Note: the PDK is modified. The flow below ran on ASAP7 with modified .lib files, in which the cells' delays, pin capacitances and power were randomly rescaled. The results are therefore not those of the original ASAP7. The other PDK files (.lef, .gds, wire RC) are unchanged.

**config.mk**
```make
export PLATFORM = asap7
export DESIGN_NAME = serial_alu_ctrl
export DESIGN_NICKNAME = d
export VERILOG_FILES = /design/src/rtl/serial_alu_ctrl.sv
export SDC_FILE = /design/constraint.sdc
export NUM_CORES = 1
export LEC_CHECK = 0
export BUFFER_PORTS_ARGS = -buffer_cell BUFx4_ASAP7_75t_R
export CELL_PAD_IN_SITES_DETAIL_PLACEMENT = 2
export CELL_PAD_IN_SITES_GLOBAL_PLACEMENT = 2
export CORE_ASPECT_RATIO = 0.75
export CORE_MARGIN = 1
export CORE_UTILIZATION = 35
export CORNER = TC
export DETAILED_ROUTE_END_ITERATION = 16
export PLACE_DENSITY = 0.84
export SLEW_MARGIN = 20
export SYNTH_ARGS = -nofsm -noshare
export SYNTH_HDL_FRONTEND = slang
export SYNTH_SLANG_ARGS = --single-unit
export TC_NLDM_LIB_FILES = /design/modified/asap7sc7p5t_AO_RVT_TT_nldm_211120.lib /design/modified/asap7sc7p5t_INVBUF_RVT_TT_nldm_220122.lib /design/modified/asap7sc7p5t_OA_RVT_TT_nldm_211120.lib /design/modified/asap7sc7p5t_SIMPLE_RVT_TT_nldm_211120.lib /design/modified/asap7sc7p5t_SEQ_RVT_TT_nldm_220123.lib
```
**constraint.sdc**
```tcl
# times in ps, capacitances in fF
create_clock -name clk -period 380 [get_ports clk]
set_input_delay 57 -clock clk [delete_from_list [all_inputs] [get_ports clk]]
set_output_delay 57 -clock clk [all_outputs]
set_load 1 [all_outputs]
```
**src/rtl/serial_alu_ctrl.sv**
```systemverilog
// Bit-serial sequencer for an external 1-bit full-adder cell.
// Runs one W-bit add/sub/inc/dec LSB-first, one bit per clock, then
// publishes result and flags together with a one-cycle done pulse.
//
// state | meaning
// IDLE  | waiting for start; operands captured on the accepting edge
// SHIFT | one bit per clock through the cell, busy high
// DONE  | result/flags just updated, done high for one cycle
module serial_alu_ctrl #(
   parameter int W = 8
) (
   input  logic         clk,
   input  logic         rst,
   input  logic         start,
   input  logic [1:0]   op,
   input  logic [W-1:0] a,
   input  logic [W-1:0] b,
   output logic         bit_a,
   output logic         bit_b,
   output logic         bit_ci,
   input  logic         bit_o,
   input  logic         bit_co,
   output logic         busy,
   output logic         done,
   output logic [W-1:0] result,
   output logic         carry_out,
   output logic         overflow,
   output logic         zero
);

   localparam int CW = $clog2(W);

   typedef enum logic [1:0] {
      IDLE  = 2'd0,
      SHIFT = 2'd1,
      DONE  = 2'd2
   } state_t;

   state_t         state_q, state_d;
   logic [W-1:0]   sh_a_q, sh_a_d;
   logic [W-1:0]   sh_b_q, sh_b_d;
   logic [W-1:0]   sum_q, sum_d;
   logic           carry_q, carry_d;
   logic [CW-1:0]  cnt_q, cnt_d;
   logic [W-1:0]   result_q, result_d;
   logic           carry_out_q, carry_out_d;
   logic           overflow_q, overflow_d;

   // State and datapath registers; reset abandons any op in flight.
   always_ff @(posedge clk or posedge rst) begin
      if (rst) begin
         state_q     <= IDLE;
         sh_a_q      <= '0;
         sh_b_q      <= '0;
         sum_q       <= '0;
         carry_q     <= 1'b0;
         cnt_q       <= '0;
         result_q    <= '0;
         carry_out_q <= 1'b0;
         overflow_q  <= 1'b0;
      end else begin
         state_q     <= state_d;
         sh_a_q      <= sh_a_d;
         sh_b_q      <= sh_b_d;
         sum_q       <= sum_d;
         carry_q     <= carry_d;
         cnt_q       <= cnt_d;
         result_q    <= result_d;
         carry_out_q <= carry_out_d;
         overflow_q  <= overflow_d;
      end
   end

   // Next-state, operand pre-conditioning, bit stepping and cell drive.
   always_comb begin
      state_d     = state_q;
      sh_a_d      = sh_a_q;
      sh_b_d      = sh_b_q;
      sum_d       = sum_q;
      carry_d     = carry_q;
      cnt_d       = cnt_q;
      result_d    = result_q;
      carry_out_d = carry_out_q;
      overflow_d  = overflow_q;
      bit_a       = 1'b0;
      bit_b       = 1'b0;
      bit_ci      = 1'b0;
      busy        = 1'b0;
      done        = 1'b0;

      case (state_q)
         IDLE: begin
            if (start) begin
               sh_a_d = a;
               // sub = A + ~B + 1, inc = A + 0 + 1, dec = A + all-ones + 0
               case (op)
                  2'b00:   sh_b_d = b;
                  2'b01:   sh_b_d = ~b;
                  2'b10:   sh_b_d = '0;
                  default: sh_b_d = '1;
               endcase
               carry_d = op[0] ^ op[1];
               sum_d   = '0;
               cnt_d   = '0;
               state_d = SHIFT;
            end
         end
         SHIFT: begin
            busy   = 1'b1;
            bit_a  = sh_a_q[0];
            bit_b  = sh_b_q[0];
            bit_ci = carry_q;
            sh_a_d  = sh_a_q >> 1;
            sh_b_d  = sh_b_q >> 1;
            sum_d   = {bit_o, sum_q[W-1:1]};
            carry_d = bit_co;
            cnt_d   = cnt_q + CW'(1);
            if (cnt_q == CW'(W-1)) begin
               result_d    = {bit_o, sum_q[W-1:1]};
               carry_out_d = bit_co;
               overflow_d  = carry_q ^ bit_co;
               state_d     = DONE;
            end
         end
         DONE: begin
            done    = 1'b1;
            state_d = IDLE;
         end
         default: state_d = IDLE;
      endcase
   end

   assign result    = result_q;
   assign carry_out = carry_out_q;
   assign overflow  = overflow_q;
   assign zero      = (result_q == '0);

endmodule
```
**asap7_excerpts/config.mk**
```make
# Excerpt of asap7/config.mk
# A value set with ?= is a default, which the design's own settings replace.
export DONT_USE_CELLS          = *x1p*_ASAP7* *xp*_ASAP7*
export DONT_USE_CELLS          += SDF* ICG*
export IO_PLACER_H             ?= M4
export IO_PLACER_V             ?= M5
export MIN_ROUTING_LAYER       ?= M2
export MIN_CLK_ROUTING_LAYER   ?= M4
export MAX_ROUTING_LAYER       ?= M7
```
**asap7_excerpts/tech.lef**
```lef
# Excerpt of asap7/lef/asap7_tech_1x_201209.lef
LAYER M2
  TYPE ROUTING ;
  DIRECTION HORIZONTAL ;
  WIDTH 0.018 ;
  PITCH 0.045 0.036 ;
END M2
LAYER M3
  TYPE ROUTING ;
  DIRECTION VERTICAL ;
  PITCH 0.036 ;
  WIDTH 0.018 ;
END M3
LAYER M4
  TYPE ROUTING ;
  DIRECTION HORIZONTAL ;
  PITCH 0.048 ;
  WIDTH 0.024 ;
END M4
LAYER M5
  TYPE ROUTING ;
  DIRECTION VERTICAL ;
  PITCH 0.048 ;
  WIDTH 0.024 ;
END M5
LAYER M6
  TYPE ROUTING ;
  DIRECTION HORIZONTAL ;
  PITCH 0.064 ;
  WIDTH 0.032 ;
END M6
LAYER M7
  TYPE ROUTING ;
  DIRECTION VERTICAL ;
  PITCH 0.064 ;
  WIDTH 0.032 ;
  TYPE ROUTING ;
  DIRECTION VERTICAL ;
END M7
# Excerpt of asap7/lef/asap7sc7p5t_28_R_1x_220121a.lef
SITE asap7sc7p5t
  CLASS CORE ;
  SIZE 0.054 BY 0.270 ;
END asap7sc7p5t
```
**asap7_excerpts/setRC.tcl**
```tcl
# Excerpt of asap7/setRC.tcl
# Resistance in kohm and capacitance in fF, per um of wire. Final timing uses extracted values instead.
set_layer_rc -layer M2 -resistance 4.62311E-02 -capacitance 1.84542E-01
set_layer_rc -layer M3 -resistance 3.63251E-02 -capacitance 1.53955E-01
set_layer_rc -layer M4 -resistance 2.03083E-02 -capacitance 1.89434E-01
set_layer_rc -layer M5 -resistance 1.93005E-02 -capacitance 1.71593E-01
set_layer_rc -layer M6 -resistance 1.18619E-02 -capacitance 1.76146E-01
set_layer_rc -layer M7 -resistance 1.25311E-02 -capacitance 1.47030E-01
set_wire_rc -signal -resistance 3.23151E-02 -capacitance 1.73323E-01
set_wire_rc -clock -resistance 5.13971E-02 -capacitance 1.44549E-01
```
**asap7_excerpts/modified/cells.lib**
```liberty
/* modified .lib (not the original values) */
/* An excerpt, not the whole library; the values are the modified ones that the flow read. Cells:
   for some kinds of gate, the type with the most instances after synthesis of run 1. Some cells of
   the worst setup path after layout of run 1 are included. Delay tables are given for some arcs of
   that path, cut to the rows and columns near its slews and loads. The other tables are samples,
   cut to their first index points. All files have the units and conditions of the first. Other
   cells, attributes and tables are omitted. */
/* /design/modified/asap7sc7p5t_AO_RVT_TT_nldm_211120.lib (modified) */
library (asap7sc7p5t_AO_RVT_TT_nldm_211120) {
  delay_model : table_lookup;
  capacitive_load_unit (1,ff);
  leakage_power_unit : "1pW";
  time_unit : "1ps";
  voltage_unit : "1V";
  nom_voltage : 0.7;
  lu_table_template (delay_template_7x7_x1) {
    variable_1 : input_net_transition;
    variable_2 : total_output_net_capacitance;
  }
  power_lut_template (power_template_7x7_x1) {
    variable_1 : input_transition_time;
    variable_2 : total_output_net_capacitance;
  }
  cell (AOI21x1_ASAP7_75t_R) {
    area : 0.11664;
    leakage_power () {
      value : 173.934;
    }
    pin (Y) {
      direction : output;
      function : "(!A1 * !B) + (!A2 * !B)";
      timing () {
        related_pin : "A1";
        timing_sense : negative_unate;
        timing_type : combinational;
        cell_rise (delay_template_7x7_x1) {
          index_1 ("5, 10, 20");
          index_2 ("0.36, 0.72, 1.44");
          values ( \
            "7.23711, 8.59054, 11.1911", \
            "8.34178, 9.68238, 12.2985", \
            "9.99002, 11.6039, 14.5111" \
          );
        }
      }
      internal_power () {
        related_pin : "B";
        when : "(!A1 * !A2)";
        rise_power (power_template_7x7_x1) {
          index_1 ("5, 10, 20");
          index_2 ("0.36, 0.72");
          values ( \
            "0.317071, 0.322005", \
            "0.30989, 0.316026", \
            "0.309563, 0.309486" \
          );
        }
      }
    }
    pin (A1) {
      direction : input;
      capacitance : 1.21265;
      rise_capacitance : 1.19772;
      fall_capacitance : 1.21265;
    }
    pin (A2) {
      direction : input;
      capacitance : 1.04999;
      rise_capacitance : 1.04999;
      fall_capacitance : 1.04909;
    }
    pin (B) {
      direction : input;
      capacitance : 1.23646;
      rise_capacitance : 1.23646;
      fall_capacitance : 1.23432;
    }
  }
}
/* /design/modified/asap7sc7p5t_INVBUF_RVT_TT_nldm_220122.lib (modified) */
library (asap7sc7p5t_INVBUF_RVT_TT_nldm_211120) {
  lu_table_template (delay_template_7x7_x1) {
    variable_1 : input_net_transition;
    variable_2 : total_output_net_capacitance;
  }
  cell (BUFx2_ASAP7_75t_R) {
    area : 0.0729;
    leakage_power () {
      value : 188.268;
    }
    pin (Y) {
      direction : output;
      function : "A";
    }
    pin (A) {
      direction : input;
      capacitance : 0.475508;
      rise_capacitance : 0.475508;
      fall_capacitance : 0.475465;
    }
  }
  cell (BUFx4f_ASAP7_75t_R) {
    area : 0.11664;
    pin (Y) {
      direction : output;
      function : "A";
      timing () {
        related_pin : "A";
        timing_sense : positive_unate;
        timing_type : combinational;
        cell_rise (delay_template_7x7_x1) {
          index_1 ("10, 20, 40, 80");
          index_2 ("2.88, 5.76");
          values ( \
            "22.4943, 26.6187", \
            "26.5938, 30.6682", \
            "32.9273, 37.1296", \
            "41.6261, 45.9161" \
          );
        }
      }
    }
    pin (A) {
      direction : input;
      capacitance : 0.893729;
      rise_capacitance : 0.893729;
      fall_capacitance : 0.893337;
    }
  }
  cell (INVx1_ASAP7_75t_R) {
    area : 0.04374;
    leakage_power () {
      value : 116.13;
    }
    pin (Y) {
      direction : output;
      function : "!A";
      timing () {
        related_pin : "A";
        timing_sense : negative_unate;
        timing_type : combinational;
        cell_rise (delay_template_7x7_x1) {
          index_1 ("5, 10, 20");
          index_2 ("0.72, 1.44, 2.88");
          values ( \
            "10.3607, 14.7619, 23.3633", \
            "13.049, 17.4239, 25.9693", \
            "17.3898, 22.9029, 31.7469" \
          );
        }
      }
    }
    pin (A) {
      direction : input;
      capacitance : 0.508341;
      rise_capacitance : 0.508341;
      fall_capacitance : 0.508111;
    }
  }
}
/* /design/modified/asap7sc7p5t_OA_RVT_TT_nldm_211120.lib (modified) */
library (asap7sc7p5t_OA_RVT_TT_nldm_211120) {
  lu_table_template (delay_template_7x7_x1) {
    variable_1 : input_net_transition;
    variable_2 : total_output_net_capacitance;
  }
  cell (OA211x2_ASAP7_75t_R) {
    area : 0.11664;
    leakage_power () {
      value : 261.436;
    }
    pin (Y) {
      direction : output;
      function : "(A1 * B * C) + (A2 * B * C)";
      timing () {
        related_pin : "A1";
        timing_sense : positive_unate;
        timing_type : combinational;
        cell_rise (delay_template_7x7_x1) {
          index_1 ("5, 10, 20");
          index_2 ("1.44, 2.88, 5.76");
          values ( \
            "25.0072, 28.987, 35.6316", \
            "26.3466, 30.3314, 36.9682", \
            "29.2887, 33.2591, 39.8763" \
          );
        }
      }
    }
    pin (A1) {
      direction : input;
      capacitance : 0.390474;
      rise_capacitance : 0.386498;
      fall_capacitance : 0.390474;
    }
    pin (A2) {
      direction : input;
      capacitance : 0.413526;
      rise_capacitance : 0.413321;
      fall_capacitance : 0.413526;
    }
    pin (B) {
      direction : input;
      capacitance : 0.31505;
      rise_capacitance : 0.31505;
      fall_capacitance : 0.310039;
    }
    pin (C) {
      direction : input;
      capacitance : 0.323563;
      rise_capacitance : 0.323563;
      fall_capacitance : 0.316685;
    }
  }
}
/* /design/modified/asap7sc7p5t_SIMPLE_RVT_TT_nldm_211120.lib (modified) */
library (asap7sc7p5t_SIMPLE_RVT_TT_nldm_211120) {
  lu_table_template (delay_template_7x7_x1) {
    variable_1 : input_net_transition;
    variable_2 : total_output_net_capacitance;
  }
  power_lut_template (power_template_7x7_x1) {
    variable_1 : input_transition_time;
    variable_2 : total_output_net_capacitance;
  }
  cell (AND2x2_ASAP7_75t_R) {
    area : 0.08748;
    leakage_power () {
      value : 209.7;
    }
    pin (Y) {
      direction : output;
      function : "(A * B)";
    }
    pin (A) {
      direction : input;
      capacitance : 0.589658;
      rise_capacitance : 0.589658;
      fall_capacitance : 0.573526;
    }
    pin (B) {
      direction : input;
      capacitance : 0.642113;
      rise_capacitance : 0.64175;
      fall_capacitance : 0.642113;
    }
  }
  cell (AND4x1_ASAP7_75t_R) {
    area : 0.10206;
    pin (Y) {
      direction : output;
      function : "(A * B * C * D)";
      timing () {
        related_pin : "A";
        timing_sense : positive_unate;
        timing_type : combinational;
        cell_rise (delay_template_7x7_x1) {
          index_1 ("20, 40, 80");
          index_2 ("0.72, 1.44");
          values ( \
            "47.0644, 53.5122", \
            "55.139, 61.6847", \
            "66.3622, 72.9419" \
          );
        }
      }
    }
    pin (A) {
      direction : input;
      capacitance : 0.725436;
      rise_capacitance : 0.724025;
      fall_capacitance : 0.725436;
    }
    pin (B) {
      direction : input;
      capacitance : 0.674076;
      rise_capacitance : 0.674076;
      fall_capacitance : 0.660226;
    }
    pin (C) {
      direction : input;
      capacitance : 0.670151;
      rise_capacitance : 0.670151;
      fall_capacitance : 0.65403;
    }
    pin (D) {
      direction : input;
      capacitance : 0.69269;
      rise_capacitance : 0.69269;
      fall_capacitance : 0.676858;
    }
  }
  cell (AND5x1_ASAP7_75t_R) {
    area : 0.11664;
    pin (Y) {
      direction : output;
      function : "(A * B * C * D * E)";
      timing () {
        related_pin : "E";
        timing_sense : positive_unate;
        timing_type : combinational;
        cell_rise (delay_template_7x7_x1) {
          index_1 ("20, 40");
          index_2 ("5.76, 11.52");
          values ( \
            "98.6051, 135.32", \
            "102.587, 139.331" \
          );
        }
      }
    }
    pin (A) {
      direction : input;
      capacitance : 0.628854;
      rise_capacitance : 0.626522;
      fall_capacitance : 0.628854;
    }
    pin (B) {
      direction : input;
      capacitance : 0.570548;
      rise_capacitance : 0.570548;
      fall_capacitance : 0.557516;
    }
    pin (C) {
      direction : input;
      capacitance : 0.569415;
      rise_capacitance : 0.569415;
      fall_capacitance : 0.554961;
    }
    pin (D) {
      direction : input;
      capacitance : 0.571171;
      rise_capacitance : 0.571171;
      fall_capacitance : 0.555426;
    }
    pin (E) {
      direction : input;
      capacitance : 0.616129;
      rise_capacitance : 0.616129;
      fall_capacitance : 0.59916;
    }
  }
  cell (NAND2x1_ASAP7_75t_R) {
    area : 0.08748;
    leakage_power () {
      value : 201.63;
    }
    pin (Y) {
      direction : output;
      function : "(!A) + (!B)";
      timing () {
        related_pin : "A";
        timing_sense : negative_unate;
        timing_type : combinational;
        cell_rise (delay_template_7x7_x1) {
          index_1 ("5, 10, 20");
          index_2 ("0.72, 1.44, 2.88");
          values ( \
            "12.9714, 16.6766, 23.9035", \
            "15.1156, 18.9425, 26.1453", \
            "19.6884, 23.4431, 30.7351" \
          );
        }
      }
    }
    pin (A) {
      direction : input;
      capacitance : 0.891165;
      rise_capacitance : 0.891165;
      fall_capacitance : 0.858574;
    }
    pin (B) {
      direction : input;
      capacitance : 0.891298;
      rise_capacitance : 0.889959;
      fall_capacitance : 0.891298;
    }
  }
  cell (NOR2x1_ASAP7_75t_R) {
    area : 0.08748;
    leakage_power () {
      value : 130.48;
    }
    pin (Y) {
      direction : output;
      function : "(!A * !B)";
      timing () {
        related_pin : "A";
        timing_sense : negative_unate;
        timing_type : combinational;
        cell_rise (delay_template_7x7_x1) {
          index_1 ("5, 10");
          index_2 ("0.72, 1.44");
          values ( \
            "13.8642, 18.0554", \
            "16.1104, 20.3346" \
          );
        }
      }
    }
    pin (A) {
      direction : input;
      capacitance : 0.961306;
      rise_capacitance : 0.925193;
      fall_capacitance : 0.961306;
    }
    pin (B) {
      direction : input;
      capacitance : 0.976493;
      rise_capacitance : 0.976493;
      fall_capacitance : 0.974122;
    }
  }
  cell (OR3x1_ASAP7_75t_R) {
    area : 0.08748;
    leakage_power () {
      value : 123.483;
    }
    pin (Y) {
      direction : output;
      function : "(A) + (B) + (C)";
      timing () {
        related_pin : "A";
        timing_sense : positive_unate;
        timing_type : combinational;
        cell_rise (delay_template_7x7_x1) {
          index_1 ("5, 10, 20");
          index_2 ("0.72, 1.44");
          values ( \
            "16.897, 20.7835", \
            "19.0251, 22.9043", \
            "22.6764, 26.565" \
          );
        }
      }
    }
    pin (A) {
      direction : input;
      capacitance : 0.550103;
      rise_capacitance : 0.550103;
      fall_capacitance : 0.548153;
    }
    pin (B) {
      direction : input;
      capacitance : 0.514348;
      rise_capacitance : 0.503821;
      fall_capacitance : 0.514348;
    }
    pin (C) {
      direction : input;
      capacitance : 0.514614;
      rise_capacitance : 0.503105;
      fall_capacitance : 0.514614;
    }
  }
  cell (TIEHIx1_ASAP7_75t_R) {
    area : 0.04374;
    leakage_power () {
      value : 1.92903;
    }
    pin (H) {
      direction : output;
      function : "1";
    }
  }
  cell (XNOR2x2_ASAP7_75t_R) {
    area : 0.16038;
    leakage_power () {
      value : 525.112;
    }
    pin (Y) {
      direction : output;
      function : "(A * B) + (!A * !B)";
      timing () {
        related_pin : "A";
        timing_sense : positive_unate;
        timing_type : combinational;
        when : "B";
        cell_rise (delay_template_7x7_x1) {
          index_1 ("5, 10, 20");
          index_2 ("1.44, 2.88");
          values ( \
            "19.4394, 22.72", \
            "20.4643, 23.7446", \
            "22.46, 25.7294" \
          );
        }
      }
      internal_power () {
        related_pin : "B";
        when : "!A";
        rise_power (power_template_7x7_x1) {
          index_1 ("5, 10");
          index_2 ("1.44, 2.88, 5.76");
          values ( \
            "0.915722, 0.930379, 0.944782", \
            "0.908319, 0.922368, 0.936244" \
          );
        }
      }
    }
    pin (A) {
      direction : input;
      capacitance : 0.797577;
      rise_capacitance : 0.794082;
      fall_capacitance : 0.797577;
    }
    pin (B) {
      direction : input;
      capacitance : 0.771085;
      rise_capacitance : 0.771085;
      fall_capacitance : 0.685331;
    }
  }
}
/* /design/modified/asap7sc7p5t_SEQ_RVT_TT_nldm_220123.lib (modified) */
library (asap7sc7p5t_SEQ_RVT_TT_nldm_220123) {
  lu_table_template (delay_template_7x7) {
    variable_1 : input_net_transition;
    variable_2 : total_output_net_capacitance;
  }
  power_lut_template (passive_power_template_7x1) {
    variable_1 : input_transition_time;
  }
  cell (DFFASRHQNx1_ASAP7_75t_R) {
    area : 0.37908;
    leakage_power () {
      value : 528.056;
    }
    pin (QN) {
      direction : output;
      function : "IQN";
      timing () {
        related_pin : "CLK";
        timing_sense : non_unate;
        timing_type : rising_edge;
        cell_rise (delay_template_7x7) {
          index_1 ("20, 40, 80");
          index_2 ("1.44, 2.88, 5.76");
          values ( \
            "92.3525, 105.141, 126.296", \
            "100.697, 113.502, 134.663", \
            "112.551, 125.356, 146.516" \
          );
        }
      }
    }
    pin (CLK) {
      direction : input;
      capacitance : 0.536963;
      rise_capacitance : 0.536963;
      fall_capacitance : 0.534871;
      internal_power () {
        when : "(!D * !RESETN * !SETN * !QN)";
        rise_power (passive_power_template_7x1) {
          index_1 ("5, 10");
          values ( \
            "0.405861, 0.401444" \
          );
        }
      }
    }
    pin (D) {
      direction : input;
      capacitance : 0.651548;
      rise_capacitance : 0.651548;
      fall_capacitance : 0.648156;
    }
    pin (RESETN) {
      direction : input;
      capacitance : 0.858156;
      rise_capacitance : 0.858156;
      fall_capacitance : 0.855296;
    }
    pin (SETN) {
      direction : input;
      capacitance : 1.25216;
      rise_capacitance : 1.2496;
      fall_capacitance : 1.25216;
    }
    ff (IQN,IQNN) {
      clear : "!SETN";
      clocked_on : "CLK";
      next_state : "!D";
      preset : "!RESETN";
    }
  }
}
```
The following results are with the modified .lib, not the original.
Word-level counts from Yosys, hierarchy flattened

Index checks and enable logic that the tools add are counted.
Widths: inputs -> output; s select.

Bits of input ports: 23
Register bits: 40
Output and inout port bits: 16
Logic and storage cells: 46

Bitwise operators: 3
$add $sub $neg: 1
Multiplexer cells: 19
Eq/ne operators: 7
Reduce and logical (&&, ||, !) cells: 7

Operators by type and width:

| operator            | count |
|---|---|
| $pmux 8 s2          | 3 |
| $mux 8              | 3 |
| $pmux 8 s3          | 1 |
| $logic_not 8->1     | 1 |
| $not 8->8           | 1 |
| $mux 1              | 6 |
| $pmux 3 s2          | 1 |
| $reduce_and 2->1    | 3 |
| $eq 2x1->1 const B  | 2 |
| $eq 2x2->1 const B  | 2 |
| $logic_not 2->1     | 2 |
| $mux 2              | 2 |
| $ne 2x2->1 const B  | 2 |
| $pmux 2 s2          | 1 |
| $add 3x1->3 const B | 1 |
| $eq 3x3->1 const B  | 1 |
| $mux 3              | 1 |
| $pmux 1 s2          | 1 |
| $reduce_bool 2->1   | 1 |
| $xor 1x1->1         | 2 |

Depth between registers and ports, before layout

Gate-level depths: netlist of run 1.

Depth after elaboration: 4
Mapped depth: 6
Mapped depth without buffers: 5

Least setup slack after synthesis of run 1

Ideal clock, no wire load.

Path kind: register -> register
Start point: register cnt_q[1]
End point: register result_q[4] (netlist: result[4])
Clock period less this slack: 325.6 ps
Path slack: 54.4 ps
Buffers on the path: 1
Data required time: 340.6 ps
Data arrival time: 286.3 ps
Cell stages (with the launch flop): 6
Cell sequence: DFFASRHQNx1 OR3x1 OR3x2 BUFx12f AND2x4 AOI21x1

Cells in the longest elaborated chain, start to end: 2

Ends and longest elaborated chain:

| item                              | line | source |
|---|---|---|
| start, declared                   | 44   | `logic [CW-1:0] cnt_q, cnt_d;` |
| start signal, assigned            | 67   | `cnt_q <= cnt_d;` |
| $eq 3x3->1                        | 118  | `if (cnt_q == CW'(W-1)) begin` |
| $reduce_and 2->1 (no source line) | -    |  |
| end signal, assigned              | 68   | `result_q <= result_d;` |
| end, declared                     | 45   | `logic [W-1:0] result_q, result_d;` |

No other way between the ends.
A chain may end at the register's enable or synchronous reset.

Worst setup path after layout of run 1

Start point: register result_q[4] (netlist: result[4])
End point: output zero

Cells in the longest elaborated chain, start to end: 1

Ends and longest elaborated chain:

| item            | line | source |
|---|---|---|
| $logic_not 8->1 | 136  | `assign zero = (result_q == '0);` |
| end, declared   | 28   | `output logic zero` |

No other way between the ends.

Use of the excerpt's cells after synthesis of run 1

Cells by type:

| cell type        | count | area of all instances (um2) |
|---|---|---|
| DFFASRHQNx1      | 39    | 14.784 |
| INVx1            | 25    | 1.094 |
| AOI21x1          | 13    | 1.516 |
| XNOR2x2          | 8     | 1.283 |
| AND2x2           | 8     | 0.700 |
| OR3x1            | 8     | 0.700 |
| OA211x2          | 7     | 0.816 |
| BUFx2            | 6     | 0.437 |
| NOR2x1           | 5     | 0.437 |
| NAND2x1          | 4     | 0.350 |
| AND5x1           | 1     | 0.117 |
| AND4x1           | 1     | 0.102 |
| TIEHIx1          | 1     | 0.044 |
| other types (19) | 58    | 7.348 |
| all cells        | 184   | 29.729 |

Slew, load and delay along the final worst setup path of run 1

Loads are pin plus wire capacitance. Wire resistance can move a delay away from a plain table lookup.

Path kind: register -> output
Launch clock arrival: 70.3 ps

Arc by arc:

| cell type   | arc       | transitions  | input wire delay (ps) | slew at the input (ps) | fanout | load capacitance (fF) | cell delay (ps) | arrival at the output (ps) |
|---|---|---|---|---|---|---|---|---|
| DFFASRHQNx1 | CLK to QN | rise to rise | 0.0                   | 49.7                   | 2      | 1.54                  | 104.4           | 174.7 |
| AND4x1      | A to Y    | rise to rise | 0.1                   | 40.8                   | 1      | 0.93                  | 57.2            | 232.1 |
| AND5x1      | E to Y    | rise to rise | 0.1                   | 26.2                   | 1      | 0.94                  | 69.1            | 301.3 |
| BUFx4f      | A to Y    | rise to rise | 0.1                   | 29.5                   | 1      | 1.15                  | 27.1            | 328.4 |

Data arrival time: 328.5 ps
Data required time: 323.0 ps
Path slack: -5.5 ps

The following results are with the modified .lib, not the original.
==> results of run 1 <==
-- where the power goes --
part	switching, W	internal [W]	total [W]
Clock	0.0000437	0.0000512	0.0000948
Combinational	0.000157	0.000259	0.000416
Sequential	0.0000502	0.000309	0.000359
Total	0.000251	0.000619	0.000870
-- cells by family (layout without fill, tap and decap cells) --
logic type / after synthesis / in the layout / share of synthesized area (%)
AO/OA/AOI/OAI: 52 / 52 / 22.5
XOR/XNOR: 10 / 10 / 5.39
buffers and inverters: 37 / 95 / 7.55
flip-flops: 39 / 39 / 49.7
other: 1 / 39 / 0.147
AND/OR/NAND/NOR: 45 / 45 / 14.7
-- cells in the final DEF, fill, tap and decap left out --
cell,instances
OA21x2,7
OA22x2,1
OAI22x1,6
INVx3,1
BUFx4f,3
AO21x1,4
AND2x4,6
NOR2x2,3
BUFx6f,3
BUFx3,20
OR3x1,8
OR4x1,1
AND2x2,8
AOI221x1,7
OR3x2,1
DFFASRHQNx1,39
XNOR2x2,8
OR2x2,2
AND3x1,8
XOR2x2,2
NAND2x1,3
BUFx4,34
INVx2,3
INVx4,1
TIEHIx1,39
NAND2x2,1
OA211x2,7
AND4x1,1
AND5x1,1
OAI21x1,4
NOR2x1,2
AO22x1,2
BUFx2,6
INVx1,22
AOI21x1,13
AO32x1,1
BUFx10,2
-- metal layers --
layer	share of wire (%)	wire length, um	vias to the layer above
M1	-	-	772
M2	40	253	1171
M3	50	310	97
M4	7.2	45	21
M5	2.7	17	0
M6	0	0	0
M7	0	0	-
-- Yosys cell counts (5+ instances only) --
master	instances
AND2x2	8
AND2x4	6
AND3x1	8
AOI21x1	13
AOI221x1	7
BUFx2	6
DFFASRHQNx1	39
INVx1	25
NOR2x1	5
OA211x2	7
OA21x2	7
OAI22x1	6
OR3x1	8
XNOR2x2	8
-- through the flow --
step                      cells  setup TNS, ps  hold slack, ps  setup WS, ps  total power (W)
after floorplan             222              0            57.4          54.4         0.000646
after global placement      318              0            79.4          43.8         0.000732
after detailed placement    318              0            79.9          43.1         0.000739
after CTS                   331          -66.9            2.58         -16.2         0.000838
after global routing        338          -38.0            1.12         -19.4         0.000898
final                       338          -5.53            4.45         -5.53         0.000870
-- registers in the layout, summed over array words and instances (netlist names) --
signal / count
sh_a_q: 8
sum_q: 7
cnt_q: 3
sh_b_q: 8
result: 8
carry_q: 1
carry_out: 1
overflow: 1
state_q: 2
-- area by class of cell --
cell class	instances	area (um2)	area share, %
Clock buffer	8	0.860	2.19
Inverter	27	1.30	3.31
Multi-Input combinational cell	107	12.9	32.9
Sequential cell	39	14.8	37.7
Tap cell	58	1.69	4.31
Tie cell	39	1.71	4.35
Timing Repair Buffer	60	5.99	15.3
-- worst paths after layout --
kind / startpoint / endpoint / slack [ps] / depth (start not counted)
worst max-delay path: result[4] / zero / -6 / 3
worst min-delay path: bit_o / sum_q[7] / 4 / 2
worst max register to register: state_q[1] / result[3] / 17 / 6
worst min register to register: sum_q[7] / sum_q[6] / 69 / 1
max in group asynchronous: rst / sh_b_q[3] / 306 / 3
min in group asynchronous: rst / result[1] / 28 / 3
-- timing repair --
action	in CTS	in global routing
pin swaps	1	2
setup buffers	5	7
hold buffers	1	0
gates cloned	0	0
setup endpoints to repair	6	6
hold endpoints to repair	1	0
resized for setup	1	14
==> out/summary.txt, run 1 <==
status - finished with violations
failing checks - setup timing
async set-or-reset flop fraction in the synthesized netlist - 100%
Global Route Usage Sum - 6.30%
Bufs on Longest Clock Path - 2
die height - 9.98 um
Top Ports - 39
DR vias - 2,061
slowest stage delay, CP - 104 ps
clk_skew - 6.31 ps
via-per-instance ratio - 6.10
Post-DP HPWL - 454 um
VDD IR-drop max - 6720 uV
WP buf/inv - 1
share of cells above drive strength 1 - 42.5%
Final Cell Area - 39.2 um2
busiest layer in global routing - M2
Filler Cell Count - 526
Avg Cell Area, Syn - 0.162 um2
largest net degree at the start of global routing - 40
TritonCTS clock tree - built
placed cell areas - 36.9 um2
count of state elements after synthesis - 39
HP Class - in -> reg
Max Clock Freq - 2590 MHz
worst path required time - 323 ps
Ys Warns - 1
die area - 126 um2
ANT cells - 0
Slew @ Worst Pin - 165 ps
Final Cycle Share - 101%
max-cap violation count - 0
crit path DAT - 329 ps
post-synth top area share - 49.7%
min Tclk post-route - 386 ps
Final Worst Setup Slack - -5.53 ps
M4 Resource Use GR - 2.40%
Num CTS Buffers - 5
H-tree levels - 2
clk sinks - 39
Post-Syn Instances - 184
total grt overflow - 0
CP top delay family - simple AND/OR/NAND/NOR gates
GP Congestion - 0.508
Initial Util - 35.9%
register area share after synthesis - 49.7%
Site Rows - 29
pwr/cell area - 22,200 nW/um2
RSZ-0062 raised after global routing - yes
Max transition margin - 48.5%
max-slew violations - 0
routed len/inst - 1.85 um
fin util - 47.3%
DRT Wirelength - 626 um
M2 Resource Use GR - 14.4%
Routed Antenna Nets - 0
final setup fails - 1
Yosys cell types - 32
Startpoint Class - flip-flop
Final Hold Viols - 0
CP Max Fanout - 2
worst-path cell chain - AND4x1, AND5x1, BUFx4f
Lkg Pwr - 42.5 nW
Cell Area, Synth - 29.7 um2
clock root cell - BUFx2
Die Width - 12.6 um
most used flip-flop cell after synthesis - DFFASRHQNx1
CP max stage cell - DFFASRHQNx1
synth top area cells - DFFASRHQNx1 50%, AOI21x1 5.1%, AOI221x1 4.8%, XNOR2x2 4.3%, INVx1 3.7%
vias in the first global route - 1,995
DRT Pass-1 Iters - 3
Area Growth Syn to Fin - 31.9%
clk slew on worst S/H paths - 50 ps
Skew-Pair Late Insertion Delay - 70 ps
dominant cell type by area after synthesis - DFFASRHQNx1
Starting DRT DRC Count - 75
first-pass GRT wire length - 1010 um
WS Path Type - reg -> out
DRC viols - 0
post-layout net count - 302
Worst Setup End Kind - output port
core area - 82.9 um2
PortBufs - 38
grt M3 use - 12.2%
(Power assumes the default switching activity.)
==> run 2: changes to the inputs <==
--- a/config.mk
+++ b/config.mk
@@ -13,7 +13,7 @@
 export CORE_UTILIZATION = 35
 export CORNER = TC
 export DETAILED_ROUTE_END_ITERATION = 16
-export PLACE_DENSITY = 0.84
+export PLACE_DENSITY = 0.87
 export SLEW_MARGIN = 20
 export SYNTH_ARGS = -nofsm -noshare
 export SYNTH_HDL_FRONTEND = slang
==> constraint.sdc (replaced) <==
# times in ps, capacitances in fF
create_clock -name clk -period 320 [get_ports clk]
set_input_delay 48 -clock clk [delete_from_list [all_inputs] [get_ports clk]]
set_output_delay 48 -clock clk [all_outputs]
set_load 1 [all_outputs]
The following results are with the modified .lib, not the original.
==> run 2 against run 1 <==
  * The flow still finishes with violations (setup timing)
  * Clock skew up 0.83 ps
  * Sequential power increased by 19%
  * First-iteration DRC count down 23%
  * Utilization up 2.4 points
  * Combinational power is 31% higher
  * Sequential share of layout area down 1.8 points
  * Final cell count up 3.6%
  * Register-to-register slack got worse by 25 ps
  * Setup slack got worse by 50 ps
  * Routed wire length is 8.6% higher
  * Clock power rose by 26%
  * Non-clock buffer count increased by 12
  * Critical endpoint unchanged
==> out/summary.txt, run 2 (synthesis results as in run 1) <==
Initial Util - 35.9%
VDD IR-drop max - 8060 uV
H-tree levels - 2
M3 Wirelength - 344 um
core area - 82.9 um2
Slew @ Worst Pin - 101 ps
clk slew on worst S/H paths - 51 ps
GP Congestion - 0.509
clock root cell - BUFx2
min Tclk post-route - 376 ps
share of cells above drive strength 1 - 44.9%
clk_skew - 7.14 ps
status - finished with violations
commonest non-fill, non-tap cells in the layout - 39 x DFFASRHQNx1, 39 x TIEHIx1, 32 x BUFx4, 22 x INVx1, 19 x BUFx3
max-cap violation count - 0
CP max stage cell - DFFASRHQNx1
Filler Cell Count - 530
post-layout net count - 315
HP Class - in -> reg
largest net degree at the start of global routing - 40
Area Growth Syn to Fin - 38.5%
CP Max Fanout - 2
PortBufs - 38
Routed Antenna Nets - 0
vias in the first global route - 2,216
Worst Setup End Kind - output port
Final Worst Setup Slack - -55.8 ps
slowest stage delay, CP - 104 ps
via-per-instance ratio - 6.07
total grt overflow - 0
routed wl M4 - 43 um
Site Rows - 29
final setup fails - 10
die area - 126 um2
clk sinks - 39
Final Hold Viols - 0
failing checks - setup timing
Startpoint Class - flip-flop
Skew-Pair Late Insertion Delay - 70 ps
Die Width - 12.6 um
Top Ports - 39
TritonCTS clock tree - built
first-pass GRT wire length - 1090 um
DRT Wirelength - 680 um
DRT Pass-1 Iters - 3
WS Path Type - reg -> out
routed len/inst - 1.94 um
ANT cells - 0
crit path DAT - 328 ps
Num CTS Buffers - 5
max-slew violations - 0
Global Route Usage Sum - 6.67%
Lkg Pwr - 48.5 nW
die height - 9.98 um
worst path required time - 272 ps
Final Cycle Share - 117%
worst-path cell chain - AND4x1, AND5x1, BUFx4f
Starting DRT DRC Count - 58
Post-DP HPWL - 470 um
DRC viols - 0
final hold slack - 9.87 ps
DR vias - 2,126
RSZ-0062 raised after global routing - yes
Bufs on Longest Clock Path - 2
Max Clock Freq - 2660 MHz
DRT M2 WL - 281 um
fin util - 49.7%
setup TNS - -268 ps
pwr/cell area - 26,500 nW/um2
Max transition margin - 68.4%
-- run 2: cell types whose count changed in the layout (fill, tap and decap cells not counted), moves of 2 or more --
cell / before / now
BUFx6f: 3 / 17
BUFx10: 2 / 0
BUFx2: 6 / 8
BUFx4: 34 / 32
-- run 2: metrics by stage --
stage	cell area, um2	total power, W	worst slack (ps)	std cells
floorplan	31.4	0.000767	-5.08	222
global route	41.2	0.00112	-69.2	350
finish	41.2	0.00109	-55.8	350
detailed placement	37.8	0.000904	2.30	327
global placement	37.8	0.000894	10.5	327
CTS	40.5	0.00107	-59.0	345
-- run 2: path summary, 6_finish.rpt --
path                            startpoint   endpoint  slack [ps]  cells past startpoint
worst max-delay path             result[5]       zero         -56                      3
worst min-delay path                  a[7]  sh_a_q[7]          10                      3
worst max register to register  state_q[0]  result[5]          -8                      6
worst min register to register   sh_a_q[2]  sh_a_q[2]          77                      1
max in group asynchronous              rst  sh_b_q[6]         256                      4
min in group asynchronous              rst  result[4]          20                      4
-- run 2: where the power goes --
group	switching, W	internal [W]
logic	0.000200	0.000345
registers	0.0000596	0.000367
clock network	0.0000520	0.0000671
total	0.000311	0.000779
-- run 2: per-layer routing --
layer  track usage, %  share of wire, %  vias to the layer above
M7                  0                 0                        -
M2               14.7                41                     1233
M4               2.24               6.3                       17
M1                  -                 -                      797
M6                  0                 0                        0
M3               14.0                51                       79
M5               1.44               1.6                        0
-- run 2: worst max-delay path, delay by kind of cell, from the launching register on --
family | cells | cell delay (ps)
buffers and inverters | 1 | 27
flip-flops | 1 | 104
AND/OR/NAND/NOR | 2 | 127
-- run 2: timing repair --
| item | 4_1_cts | 5_1_grt |
|---|---|---|
| pin swaps | 3 | 0 |
| resized for setup | 25 | 9 |
| gates cloned | 0 | 1 |
| setup endpoints to repair | 16 | 18 |
| setup buffers | 9 | 4 |
| hold endpoints to repair | 2 | 10 |
| hold buffers | 2 | 1 |
-- run 2: area by class of cell --
cell class,instances,area (um2),share of cell area (%)
tap,58,1.69,4.11
sequential,39,14.8,35.9
tie,39,1.71,4.14
inverter,27,1.34,3.26
multi-input combinational,107,12.9,31.4
timing repair inverter,1,0.0583,0.142
clock buffer,7,0.889,2.16
timing repair buffer,72,7.77,18.9
==> run 3: changes to the inputs <==
--- a/config.mk
+++ b/config.mk
@@ -14,6 +14,7 @@
 export CORNER = TC
 export DETAILED_ROUTE_END_ITERATION = 16
 export PLACE_DENSITY = 0.87
+export SETUP_SLACK_MARGIN = 10.0
 export SLEW_MARGIN = 20
 export SYNTH_ARGS = -nofsm -noshare
 export SYNTH_HDL_FRONTEND = slang
The following results are with the modified .lib, not the original.
==> run 3 against run 2 <==
  * The run still ends with setup timing unresolved
  * Clock skew grew 0.89 ps
  * Clock-buffer cell count is the same
  * Utilization grew 1.4 points
  * Cell area grew 2.8%
  * Non-clock buffer count grew 6
  * First-iteration DRC count shrank 67%
  * Global-route usage grew 0.076 points
  * Die area is the same
  * Clock power grew 37%
  * Maximum frequency shrank 1.9%
  * Flip-flop and latch count is the same
  * Critical path type unchanged
  * Critical endpoint unchanged
  * Largest cell class unchanged
==> out/summary.txt, run 3 (synthesis results as in run 1) <==
status - finished with violations
failing checks - setup timing
Filler Cell Count - 520
RSZ-0062 raised after global routing - yes
post-layout net count - 321
DRC viols - 0
H-tree levels - 2
first-pass GRT wire length - 1100 um
WS Path Type - reg -> out
PortBufs - 38
core area - 82.9 um2
clk slew on worst S/H paths - 58 ps
Bufs on Longest Clock Path - 2
Worst Setup End Kind - output port
Max transition margin - 47.5%
crit path DAT - 335 ps
Starting DRT DRC Count - 19
Startpoint Class - flip-flop
Final Hold Viols - 0
GP Congestion - 0.509
fin util - 51.1%
Initial Util - 35.9%
commonest non-fill, non-tap cells in the layout - 39 x DFFASRHQNx1, 39 x TIEHIx1, 30 x BUFx4, 26 x BUFx3, 19 x INVx1
DRT Pass-1 Iters - 4
TritonCTS clock tree - built
DRT Wirelength - 715 um
Area Growth Syn to Fin - 42.5%
DRT M2 WL - 288 um
placed cell areas - 37.8 um2
clock root cell - BUFx2
Site Rows - 29
share of cells above drive strength 1 - 47.2%
Die Width - 12.6 um
min Tclk post-route - 383 ps
Routed Antenna Nets - 0
max-slew violations - 0
pwr/cell area - 27,400 nW/um2
Post-DP HPWL - 480 um
via-per-instance ratio - 6.04
routed wl M4 - 51 um
DP Cell Count - 329
HP Class - in -> reg
Skew-Pair Late Insertion Delay - 72 ps
die height - 9.98 um
VDD IR-drop max - 8140 uV
max-cap violation count - 0
routed len/inst - 2.00 um
M3 Wirelength - 368 um
total grt overflow - 0
Top Ports - 39
Lkg Pwr - 51.3 nW
die area - 126 um2
Num CTS Buffers - 5
final hold slack - 8.52 ps
Global Route Usage Sum - 6.74%
final setup fails - 24
CP Max Fanout - 2
r2r setup slk - -33 ps
Final Worst Setup Slack - -63.0 ps
Final Cell Area - 42.4 um2
Max Clock Freq - 2610 MHz
Slew @ Worst Pin - 168 ps
ANT cells - 0
largest net degree at the start of global routing - 40
clk_skew - 8.03 ps
vias in the first global route - 2,185
clk sinks - 39
DR vias - 2,157
worst path required time - 272 ps
final std cells w/o fill - 357
Final Cycle Share - 120%
## run 3: cell types whose count changed in the layout (fill, tap and decap cells not counted), sizes merged
| cell | previous run | this run |
|---|---|---|
| OR3 | 9 | 10 |
| BUF | 79 | 85 |
## run 3: stage by stage
step / TNS [ps] / setup WS [ps] / power (W)
finish: -670 / -63.0 / 0.00116
global route: -934 / -79.0 / 0.00120
CTS: -282 / -62.2 / 0.00111
detailed placement: -33.5 / -5.56 / 0.000904
global placement: -0.688 / -0.343 / 0.000893
floorplan: -28.6 / -5.08 / 0.000769
## run 3: layout make-up
| cell class | count | area (um2) | share of cell area, % |
|---|---|---|---|
| clock buffers | 7 | 1.24 | 2.93 |
| inverters | 27 | 1.37 | 3.24 |
| flip-flops and latches | 39 | 14.8 | 34.9 |
| clock inverters | 1 | 0.117 | 0.275 |
| tie cells | 39 | 1.71 | 4.03 |
| repair buffers | 78 | 8.40 | 19.8 |
| well taps | 58 | 1.69 | 3.99 |
| multi-input cells | 108 | 13.0 | 30.8 |
## run 3: worst paths after layout
path,cells after the start,endpoint,start
setup / recovery,3,zero,result[6]
hold / removal,3,sh_a_q[7],a[7]
setup reg to reg,6,result[1],state_q[1]
hold reg to reg,1,sh_a_q[5],sh_a_q[5]
max in group asynchronous,3,sh_b_q[3],rst
min in group asynchronous,3,result[3],rst
## run 3: layer usage
metal / global-route usage (%) / vias to the layer above / part of all wire, %
M1: - / 812 / -
M2: 15.6 / 1232 / 40
M3: 13.6 / 96 / 51
M4: 2.59 / 17 / 7.1
M5: 0.903 / 0 / 0.98
M6: 0 / 0 / 0
M7: 0 / - / 0
## run 3: critical path, cell delays in order, from the launching register on
cell and delay [ps]:
DFFASRHQNx1 107, AND4x1 59, AND5x1 70, BUFx4f 27
## run 3: report_power, final
group / internal (W) / switching, W / leakage [nW] / total (W)
sequential: 0.000367 / 0.0000600 / 12.4 / 0.000427
clock: 0.000105 / 0.0000581 / 2.80 / 0.000163
combinational: 0.000364 / 0.000206 / 36.1 / 0.000571
## run 3: repair_timing
action,4_1_cts,5_1_grt
cloned,1,0
setup endpoints to repair,39,37
pin swaps,7,5
setup buffers,8,11
hold buffers,2,0
gates resized for setup,28,20
endpoints found under the hold margin,2,0
